$ cat config.mk
export PLATFORM = asap7
export DESIGN_NAME = seconds_scan_counter
export DESIGN_NICKNAME = d
export VERILOG_FILES = /design/src/rtl/seconds_scan_counter_pkg.sv /design/src/rtl/seconds_scan_counter_bcd_digit.sv /design/src/rtl/seconds_scan_counter.sv
export SDC_FILE = /design/constraint.sdc
export NUM_CORES = 1
export LEC_CHECK = 0
export BUFFER_PORTS_ARGS = -buffer_cell BUFx2_ASAP7_75t_R
export CAP_MARGIN = 10
export CORE_ASPECT_RATIO = 0.75
export CORE_MARGIN = 1
export CORE_UTILIZATION = 46
export CORNER = BC
export DETAILED_ROUTE_END_ITERATION = 8
export PLACE_DENSITY = 0.73
export SYNTH_ARGS = -nofsm -noshare
export SYNTH_HDL_FRONTEND = slang
export SYNTH_SLANG_ARGS = --single-unit
$ cat constraint.sdc
# times in ps, capacitances in fF
create_clock -name CLK -period 262 [get_ports CLK]
set_input_delay 52.4 -clock CLK [delete_from_list [all_inputs] [get_ports CLK]]
set_output_delay 52.4 -clock CLK [all_outputs]
set_load 10 [all_outputs]
$ cat src/rtl/seconds_scan_counter_pkg.sv
// Shared constants and types for the seconds scan counter and its BCD digit cells.
package seconds_pkg;
  localparam int NUM_DIGITS = 4;
  localparam int SLOT_W = 2;
  localparam logic [3:0] BLANK_CODE = 4'hF;
  localparam logic [NUM_DIGITS-1:0] DIGIT_RESET = 4'b1110;

  typedef logic [3:0] bcd_t;

  // Active-low one-cold enable for a display slot.
  function automatic logic [NUM_DIGITS-1:0] digit_en(input logic [SLOT_W-1:0] slot);
    return ~(NUM_DIGITS'(1) << slot);
  endfunction
endpackage

$ cat src/rtl/seconds_scan_counter_bcd_digit.sv
// One mod-10 BCD digit. o_nxt is the value the digit takes on the coming edge,
// so the display can show a new count in the same cycle the digit updates.
module bcd_digit
  import seconds_pkg::*;
(
  input  logic i_clk,
  input  logic i_rst,
  input  logic i_clr,
  input  logic i_cin,
  output bcd_t o_nxt,
  output logic o_cout
);
  bcd_t r_q;
  bcd_t w_nxt;

  always_comb begin
    w_nxt = r_q;
    if (i_clr)      w_nxt = '0;
    else if (i_cin) w_nxt = (r_q == 4'd9) ? 4'd0 : r_q + 4'd1;
  end

  always_ff @(posedge i_clk) begin
    if (i_rst) r_q <= '0;
    else       r_q <= w_nxt;
  end

  assign o_nxt  = w_nxt;
  assign o_cout = i_cin && (r_q == 4'd9);
endmodule

$ cat src/rtl/seconds_scan_counter.sv
// 1 s prescaler, four-digit BCD seconds count and multiplexed digit scan.
// Define LEADING_ZERO_BLANK_EN to blank leading zeros (digit 0 is never blanked).
module seconds_scan_counter
  import seconds_pkg::*;
#(
  parameter int TICK_DIV = 50_000_000,
  parameter int SCAN_DIV = 50_000
) (
  input  logic                  CLK,
  input  logic                  RST,
  input  logic                  RUN,
  input  logic                  CLR,
  output logic [3:0]            D,
  output logic [NUM_DIGITS-1:0] DIGIT,
  output logic                  TICK
);
  localparam int PW = (TICK_DIV > 1) ? $clog2(TICK_DIV) : 1;
  localparam int SW = (SCAN_DIV > 1) ? $clog2(SCAN_DIV) : 1;

  logic [PW-1:0]     r_pre;
  logic [SW-1:0]     r_scan;
  logic [SLOT_W-1:0] r_slot;

  logic                  w_pre_tc;
  logic                  w_inc;
  logic                  w_scan_tc;
  logic [SLOT_W-1:0]     w_slot_nxt;
  logic [NUM_DIGITS:0]   w_carry;
  bcd_t                  w_nxt [NUM_DIGITS];
  logic [NUM_DIGITS-1:0] w_blank;
  bcd_t                  w_d_nxt;
  logic                  w_unused_cout;

  assign w_pre_tc   = (r_pre == PW'(TICK_DIV - 1));
  assign w_inc      = RUN && !CLR && w_pre_tc;
  assign w_scan_tc  = (r_scan == SW'(SCAN_DIV - 1));
  assign w_slot_nxt = w_scan_tc ? r_slot + SLOT_W'(1) : r_slot;

  assign w_carry[0] = w_inc;
  for (genvar g = 0; g < NUM_DIGITS; g++) begin : g_digit
    bcd_digit u_digit (
      .i_clk  (CLK),
      .i_rst  (RST),
      .i_clr  (CLR),
      .i_cin  (w_carry[g]),
      .o_nxt  (w_nxt[g]),
      .o_cout (w_carry[g+1])
    );
  end
  // Carry out of the top digit is dropped: 9999 wraps to 0000.
  assign w_unused_cout = w_carry[NUM_DIGITS];

`ifdef LEADING_ZERO_BLANK_EN
  always_comb begin
    logic v_lz;
    v_lz    = 1'b1;
    w_blank = '0;
    for (int k = NUM_DIGITS - 1; k > 0; k--) begin
      v_lz       = v_lz && (w_nxt[k] == 4'd0);
      w_blank[k] = v_lz;
    end
  end
`else
  assign w_blank = '0;
`endif

  assign w_d_nxt = w_blank[w_slot_nxt] ? BLANK_CODE : w_nxt[w_slot_nxt];

  always_ff @(posedge CLK) begin
    if (RST) begin
      r_pre  <= '0;
      r_scan <= '0;
      r_slot <= '0;
      DIGIT  <= DIGIT_RESET;
      D      <= 4'h0;
      TICK   <= 1'b0;
    end else begin
      if (CLR)      r_pre <= '0;
      else if (RUN) r_pre <= w_pre_tc ? '0 : r_pre + PW'(1);
      r_scan <= w_scan_tc ? '0 : r_scan + SW'(1);
      r_slot <= w_slot_nxt;
      // Slot, digit enables and digit code all move on the same edge.
      DIGIT  <= digit_en(w_slot_nxt);
      D      <= w_d_nxt;
      TICK   <= w_inc;
    end
  end
endmodule

==> results of run 1 <==
[synth_stat cells, drive strengths merged, types with 11 or more instances]
cell type  number
AND3           41
OR3            29
OR5            14
AND2           24
BUF            13
AND4           11
DFFHQN         69
OR4            23
INV            43
NOR2           16
NAND2          34
OR2            21
[metrics by stage]
stage / instances / TNS [ps]
2_1_floorplan: 404 / -33.7
3_3_place_gp: 498 / 0
3_5_place_dp: 498 / -1.02
4_1_cts: 514 / 0
5_1_grt: 514 / 0
6_report: 514 / 0
[state kept, by name (all words and copies together), names as in the netlist]
signal / count
r_pre: 26
g_digit.u_digit.r_q: 16
r_scan: 16
DIGIT: 4
D: 4
r_slot: 2
TICK: 1
[routing by layer]
layer	global-route usage, %	vias up	wire length [um]
M7	0	-	0
M6	0	0	0
M5	2.47	0	22
M4	2.46	24	74
M3	14.6	179	439
M2	16.6	1975	377
M1	-	1509	-
[worst reg2reg max path: stages, from the launching register on]
cell and delay [ps]:
DFFHQNx1 46, OR3x2 28, OR5x1 33, OR5x1 37
OR5x1 31, OR5x1 32, XOR2x2 27, AND2x4 13
[kinds of logic after synthesis]
group	synth area share, %
AO/OA/AOI/OAI	10.3
XOR/XNOR	4.02
buffers and inverters	5.48
flip-flops	38.8
AND/OR/NAND/NOR	41.4
[worst max path at each step]
stage | cells past startpoint | from | end
finish | 7 | r_pre[4] | r_pre[25]
global route | 7 | r_pre[22] | D[2]
CTS | 7 | r_pre[4] | r_pre[25]
detailed placement | 7 | r_pre[4] | r_pre[25]
global placement | 7 | r_pre[4] | r_pre[25]
floorplan | 7 | r_pre[4] | r_pre[25]
[report_power, final]
part           internal, W   total, W  leakage [nW]  switching, W
Sequential        0.000398   0.000400          11.2    0.00000221
Combinational   0.00000843  0.0000220          25.3     0.0000135
Clock             0.000232   0.000382          2.13      0.000150
Total             0.000638   0.000804          38.7      0.000166
[area by class of cell]
cell class              count  share of cell area [%]
inverters                  43                    3.20
clock inverters             2                   0.297
multi-input cells         279                    49.3
repair buffers             41                    5.90
flip-flops and latches     69                    34.2
clock buffers              14                    3.84
well taps                  66                    3.27
==> metrics.txt, run 1 <==
RSZ-0062 raised after global routing false; first-pass GRT wire length 1.55 mm; final RePlAce weighted congestion between 0.5 and 0.6; arrival time at the worst endpoint 294 ps; CTS sink cnt 69; FILL cells between 500 and 600; reg2reg setup slack between 9 and 10 ps; leakage power 38.7 nW; DIE HEIGHT 11.2 um; via-per-instance ratio 7.17; DRC Markers 0; max incr delay on CP 46 ps; Initial DRC Count between 90 and 100; main flop type after synthesis DFFHQNx1; critical path class register to register; Ys Warns 1; Worst EP required 304 ps; unique cell type count in the Yosys netlist 35; Routed Antenna Nets 0; final hold vios 0; depth of the CTS H-tree 3; kind of start point of the critical path register; CP max FO 4; grt ovf 0; worst hold start RST; share of cells above drive strength 1 30.4%; final cell utilization of the core 54.1%; root buf cell BUFx4; Die Width 14.3 um; Final min period between 200 and 300 ps; PnR worst setup slack 9.58 ps; Initial Utilization a little under half; Antenna Cells 0; Reg2Reg Depth 7; First-pass DRT Iterations 3; Worst-Skew Late Latency around 47 ps; commonest cells after routing, fill and taps aside 69 x DFFHQNx1, 43 x INVx1, 41 x AND3x1; pre-CTS setup slack -1.02 ps; Hold Path Stages 2; headroom to the max-slew limit 67.4%; DR WL/cell 1.78 um; Max Buffers Root-to-Sink 2; FP Rows 33; # resized after CTS 0; CTS buffer count 9; core area 109 sq um; Pwr Total 0.000804 W; Synth area leaders DFFHQNx1 39%, AND3x1 6.9%, NAND2x1 5.7%; Synth Instances just over 400; top cell type's share of synthesized area 38.8%; Peak VDD IR 3.79 mV; Setup Buffers After CTS 0; element type at the critical path end register; final net count around 450; Avg Cell Area, Syn 0.129 sq um; port bufs 12; Design Area, Final a little under 60 sq um; Crit-path slowest cell DFFHQNx1; asr flop ratio synth 0%; Max Clock Freq 3960 MHz; Final Cycle Share 96.3%; Worst Path Buf+Inv 0; Hold WS 29.0 ps; Hold Path End r_slot[1]; #FFs+latches synth 69; Crit Reg-Reg Endpoint r_pre[25]; vias 3687; CP Cell Sequence OR3x2 -> OR5x1 -> OR5x1 -> OR5x1 -> OR5x1 -> XOR2x2 -> AND2x4; max cap viols 0; Netlist Area Pre-Place approximately 52 sq um; full die area 160 sq um; CTS Hold Bufs 0; GRT Total Usage under 10%; most used cell, CP OR5x1; sequential share of the synthesized area a little under 40%; Syn Nets 408; Synth-to-Final Area Change 13.3%; Slew @ Worst Pin 104 ps; Seq. cell area 20.1 sq um; Clock Skew 3.22 ps; Slew Limit Fails 0; critical path's top delay family simple AND/OR/NAND/NOR gates; Worst-path clk slew 18 ps; status complete, no violations; largest net degree at the start of global routing 20; IO Count 13; worst min path class primary input to register; Final setup viols 0; most area-hungry cell type in the Yosys netlist DFFHQNx1; post-DP HPWL approximately 700 um; pwr/cell area roughly 14000 nW/um^2; vias in the first global route between 3k and 4k; CTS tree built; most common cell after layout, fill and taps aside DFFHQNx1; WL final 913 um; worst reg2reg path startpoint r_pre[4]; placed cell area 56.4 sq um; multi-input combinational cell area 29.0 sq um
Power figures use the tool's default switching activity.
==> run 2, diff against run 1 <==
Settings changed: ABC_AREA set to 1.
==> metrics.txt, run 2 <==
status complete, no violations; Peak VDD IR 4.38 mV; Clock Skew 3.28 ps; share of cells above drive strength 1 between 20% and 30%; Netlist Area Pre-Place 62.9 sq um; Initial Utilization between 40% and 50%; final net count roughly 550; CP max FO 8; Die Width about 15 um; Max Buffers Root-to-Sink 2; CP Cell Sequence INVx1 -> NAND2x1 -> NOR2x1 -> NAND2x1 -> NOR2x1 -> NAND3x1 -> NOR2x2 -> AOI21x1 -> OAI21x1 -> AOI21x1 -> NAND2x1 -> AOI21x1; Final Cycle Share about 90%; port bufs 12; placed cell area 65.9 sq um; critical path class register to register; Reg2Reg Depth 12; Antenna Cells 0; post-DP HPWL 807 um; CTS sink cnt 69; Routed Antenna Nets 0; Hold Path Stages 4; CTS buffer count 9; Crit-path slowest cell DFFHQNx1; DIE HEIGHT between 10 and 15 um; Avg Cell Area, Syn 0.121 sq um; Slew Limit Fails 0; via-per-instance ratio between 6 and 7; GRT Total Usage under 10%; vias 4061; element type at the critical path end register; Worst-Skew Late Latency 47 ps; Setup Buffers After CTS 0; worst reg2reg path startpoint r_pre[6]; DR WL/cell roughly 1.6 um; Synth Instances between 500 and 600; First-pass DRT Iterations 4; first-pass GRT wire length 1.74 mm; worst hold start CLR; Most flops, register r_pre; FP Rows 37; Worst-path clk slew 17 ps; kind of start point of the critical path register; pwr/cell area 11200 nW/um^2; max FFs per register 26; vias in the first global route 3800; leakage power roughly 41 nW; depth of the CTS H-tree 3; Setup crit start r_pre[6]; worst min path class primary input to register; RSZ-0062 raised after global routing false; Syn Nets about 520; Final setup viols 0; main flop type after synthesis DFFHQNx1; Initial DRC Count 79; IO Count 13; # resized after CTS 0; largest net degree at the start of global routing 15; most area-hungry cell type in the Yosys netlist DFFHQNx1; Top Registers r_pre x26, g_digit.u_digit.r_q x16, r_scan x16; final RePlAce weighted congestion around 0.56; final hold vios 0; full die area 188 sq um; grt ovf 0; Setup TNS 0 ps; asr flop ratio synth 0%; DRC Markers 0; arrival time at the worst endpoint 278 ps; core area roughly 130 sq um; unique cell type count in the Yosys netlist 34; root buf cell BUFx4; sequential share of the synthesized area 32.0%; CTS Hold Bufs 0; CTS tree built; #FFs+latches synth 69; commonest cells after routing, fill and taps aside 87 x INVx1, 69 x DFFHQNx1, 66 x NAND2x1; Synth area leaders DFFHQNx1 32%, NAND2x1 9.2%, NOR2x1 8.4%; max incr delay on CP 52 ps; max cap viols 0; most frequent cell after synthesis INVx1; Slew @ Worst Pin between 100 and 150 ps; Worst EP required 298 ps; most common cell after layout, fill and taps aside INVx1; Final min period between 200 and 250 ps; top cell type's share of synthesized area 32.0%; Design Area, Final 68.0 sq um; Synth-to-Final Area Change 8.21%; Ys Warns 1; Commonest cells post-synth 87 x INVx1, 69 x DFFHQNx1, 66 x NAND2x1; Max Clock Freq between 4000 and 5000 MHz; WL final 1.03 mm; headroom to the max-slew limit between 60 and 70%
## run 2: cell families after synthesis
group	share of synthesized area, %
DFF	32.0
and+or+nand+nor	43.8
buffers and inverters	8.07
xor gates and xnor gates	3.09
AOI/OAI and AO/OA	13.0
## run 2: layer usage
metal | global-route usage, % | up-vias | wire length (um)
M1 | - | 1702 | -
M2 | 17.6 | 2175 | 463
M3 | 12.7 | 164 | 458
M4 | 2.30 | 20 | 81
M5 | 2.04 | 0 | 20
M6 | 0 | 0 | 0
M7 | 0 | - | 0
## run 2: area by class of cell
class / count / area (sq um)
multi-input combinational: 350 / 37.7
sequential: 69 / 20.1
inverter: 93 / 4.24
tap: 74 / 2.16
timing repair buffer: 22 / 1.75
fill: 642 / 66.3
clock buffer: 15 / 2.01
clock inverter: 1 / 0.0729
## run 2: worst paths after layout
check / end / slack (ps)
setup / recovery: D[2] / 20
hold / removal: g_digit[0].u_digit.r_q[2] / 36
setup reg to reg: D[2] / 20
hold reg to reg: r_pre[1] / 40
## run 2: critical path: cells and delay by family (launching register included)
| family | cells | cell delay (ps) |
|---|---|---|
| and+or+nand+nor | 7 | 102 |
| AOI/OAI and AO/OA | 4 | 52 |
| DFF | 1 | 52 |
| buffers and inverters | 1 | 23 |
## run 2: through the flow
stage / std cells / total power (W) / setup WS [ps] / utilization, % / hold WS (ps)
CTS: 624 / 0.000768 / 21.7 / 50.6 / 34.3
finish: 624 / 0.000764 / 20.0 / 50.6 / 35.5
detailed placement: 608 / 0.000442 / 23.6 / 49.1 / 39.9
global route: 624 / 0.000780 / 7.11 / 50.6 / 33.6
global placement: 608 / 0.000442 / 27.0 / 49.1 / 39.4
floorplan: 520 / 0.000437 / 36.1 / - / 38.3
## run 2: report_power, final
group          total [W]  internal, W  switching (W)
Sequential      0.000400     0.000397     0.00000236
Combinational  0.0000272   0.00000764      0.0000195
Clock           0.000337     0.000192       0.000145
Total           0.000764     0.000597       0.000167
==> run 3, diff against run 2 <==
Settings changed: CORE_UTILIZATION 46 to 56, PLACE_DENSITY 0.73 to 0.85.
==> metrics.txt, run 3 (synthesis results as in run 2) <==
status complete, no violations; CP max FO 8; IO Count 13; Die Width 14.2 um; final hold vios 0; kind of start point of the critical path register; vias a little over 4k; Final setup viols 0; Max Buffers Root-to-Sink 2; Hold WS 21.2 ps; post-DP HPWL 826 um; critical path's top delay family simple AND/OR/NAND/NOR gates; CTS sink cnt 69; Slew @ Worst Pin 109 ps; CTS buffer count 9; Max Clock Freq 4180 MHz; CTS Hold Bufs 0; Clock Skew 2.82 ps; Setup TNS 0 ps; CP Cell Sequence INVx1 -> NAND2x1 -> NOR2x1 -> NAND2x1 -> NOR2x1 -> NAND3x1 -> NOR2x2 -> NOR2x1 -> OAI21x1 -> NAND2x1 -> NAND2x1 -> AOI21x1; WL final 1.05 mm; full die area 159 sq um; core area 109 sq um; CTS tree built; FP Rows 33; Final Cycle Share around nine tenths; root buf cell BUFx4; arrival time at the worst endpoint 276 ps; Hold Path Stages 2; final RePlAce weighted congestion 0.563; Synth-to-Final Area Change 8.40%; largest net degree at the start of global routing 13; Peak VDD IR 4.62 mV; worst min path class primary input to register; depth of the CTS H-tree 3; DR WL/cell between 1.5 and 2 um; critical path class register to register; vias in the first global route 3938; RSZ-0062 raised after global routing false; Crit-path slowest cell DFFHQNx1; most used cell, CP NAND2x1; DRC Markers 0; Worst EP required around 300 ps; headroom to the max-slew limit 65.9%; final net count 548; Antenna Cells 0; GRT Total Usage under 10%; Routed Antenna Nets 0; Worst-Skew Late Latency 47 ps; element type at the critical path end register; Reg2Reg Depth 12; Setup Buffers After CTS 0; max cap viols 0; Initial DRC Count 80; Most flops, register r_pre; max incr delay on CP slightly above 50 ps; Initial Utilization 57.8%; placed cell area around 66 sq um; Design Area, Final 68.1 sq um; max FFs per register 26; commonest cells after routing, fill and taps aside 87 x INVx1, 69 x DFFHQNx1, 66 x NAND2x1; share of cells above drive strength 1 20.6%; Slew Limit Fails 0; via-per-instance ratio around 6.7; Top Registers r_pre x26, g_digit.u_digit.r_q x16, r_scan x16; Pwr Total 0.000829 W; pwr/cell area around 12000 nW/um^2; first-pass GRT wire length between 1.5 and 2 mm; Worst-path clk slew 18 ps; FILL cells between 500 and 600; # resized after CTS 0; Worst Path Buf+Inv 1; leakage power 41.2 nW; WP depth 12; DIE HEIGHT 11.2 um; Final min period 239 ps; port bufs 12; grt ovf 0; most common cell after layout, fill and taps aside INVx1; First-pass DRT Iterations 4
-- run 3: area by class of cell --
| class | count | area, sq um | share of cell area (%) |
|---|---|---|---|
| flip-flops and latches | 69 | 20.1 | 29.5 |
| clock buffers | 13 | 2.35 | 3.45 |
| well taps | 66 | 1.92 | 2.82 |
| multi-input cells | 350 | 37.7 | 55.3 |
| repair buffers | 21 | 1.66 | 2.44 |
| clock inverters | 2 | 0.175 | 0.257 |
| inverters | 93 | 4.24 | 6.23 |
-- run 3: layer usage --
| metal | global-route usage (%) | vias to the layer above | wire, um |
|---|---|---|---|
| M7 | 0 | - | 0 |
| M6 | 0 | 0 | 0 |
| M1 | - | 1699 | - |
| M5 | 1.65 | 0 | 14 |
| M4 | 2.59 | 23 | 88 |
| M2 | 21.1 | 2191 | 435 |
| M3 | 17.0 | 205 | 506 |
-- run 3: worst paths after layout --
kind	from	slack [ps]	to
worst max-delay path	r_pre[6]	23	D[2]
worst min-delay path	RST	21	g_digit[0].u_digit.r_q[3]
worst max register to register	r_pre[6]	23	D[2]
worst min register to register	r_pre[1]	40	r_pre[1]
-- run 3: power breakdown --
part           switching, W  internal (W)  total (W)
registers        0.00000235      0.000397   0.000399
logic             0.0000195    0.00000726  0.0000268
clock network      0.000155      0.000248   0.000403
total              0.000177      0.000652   0.000829
-- run 3: per-stage QoR --
step	utilization (%)	setup WS (ps)	std cells
final	62.7	23.0	614
after global routing	62.7	14.5	614
after CTS	62.7	25.0	614
after detailed placement	60.3	24.4	599
after global placement	60.3	28.6	599
after floorplan	-	36.1	520
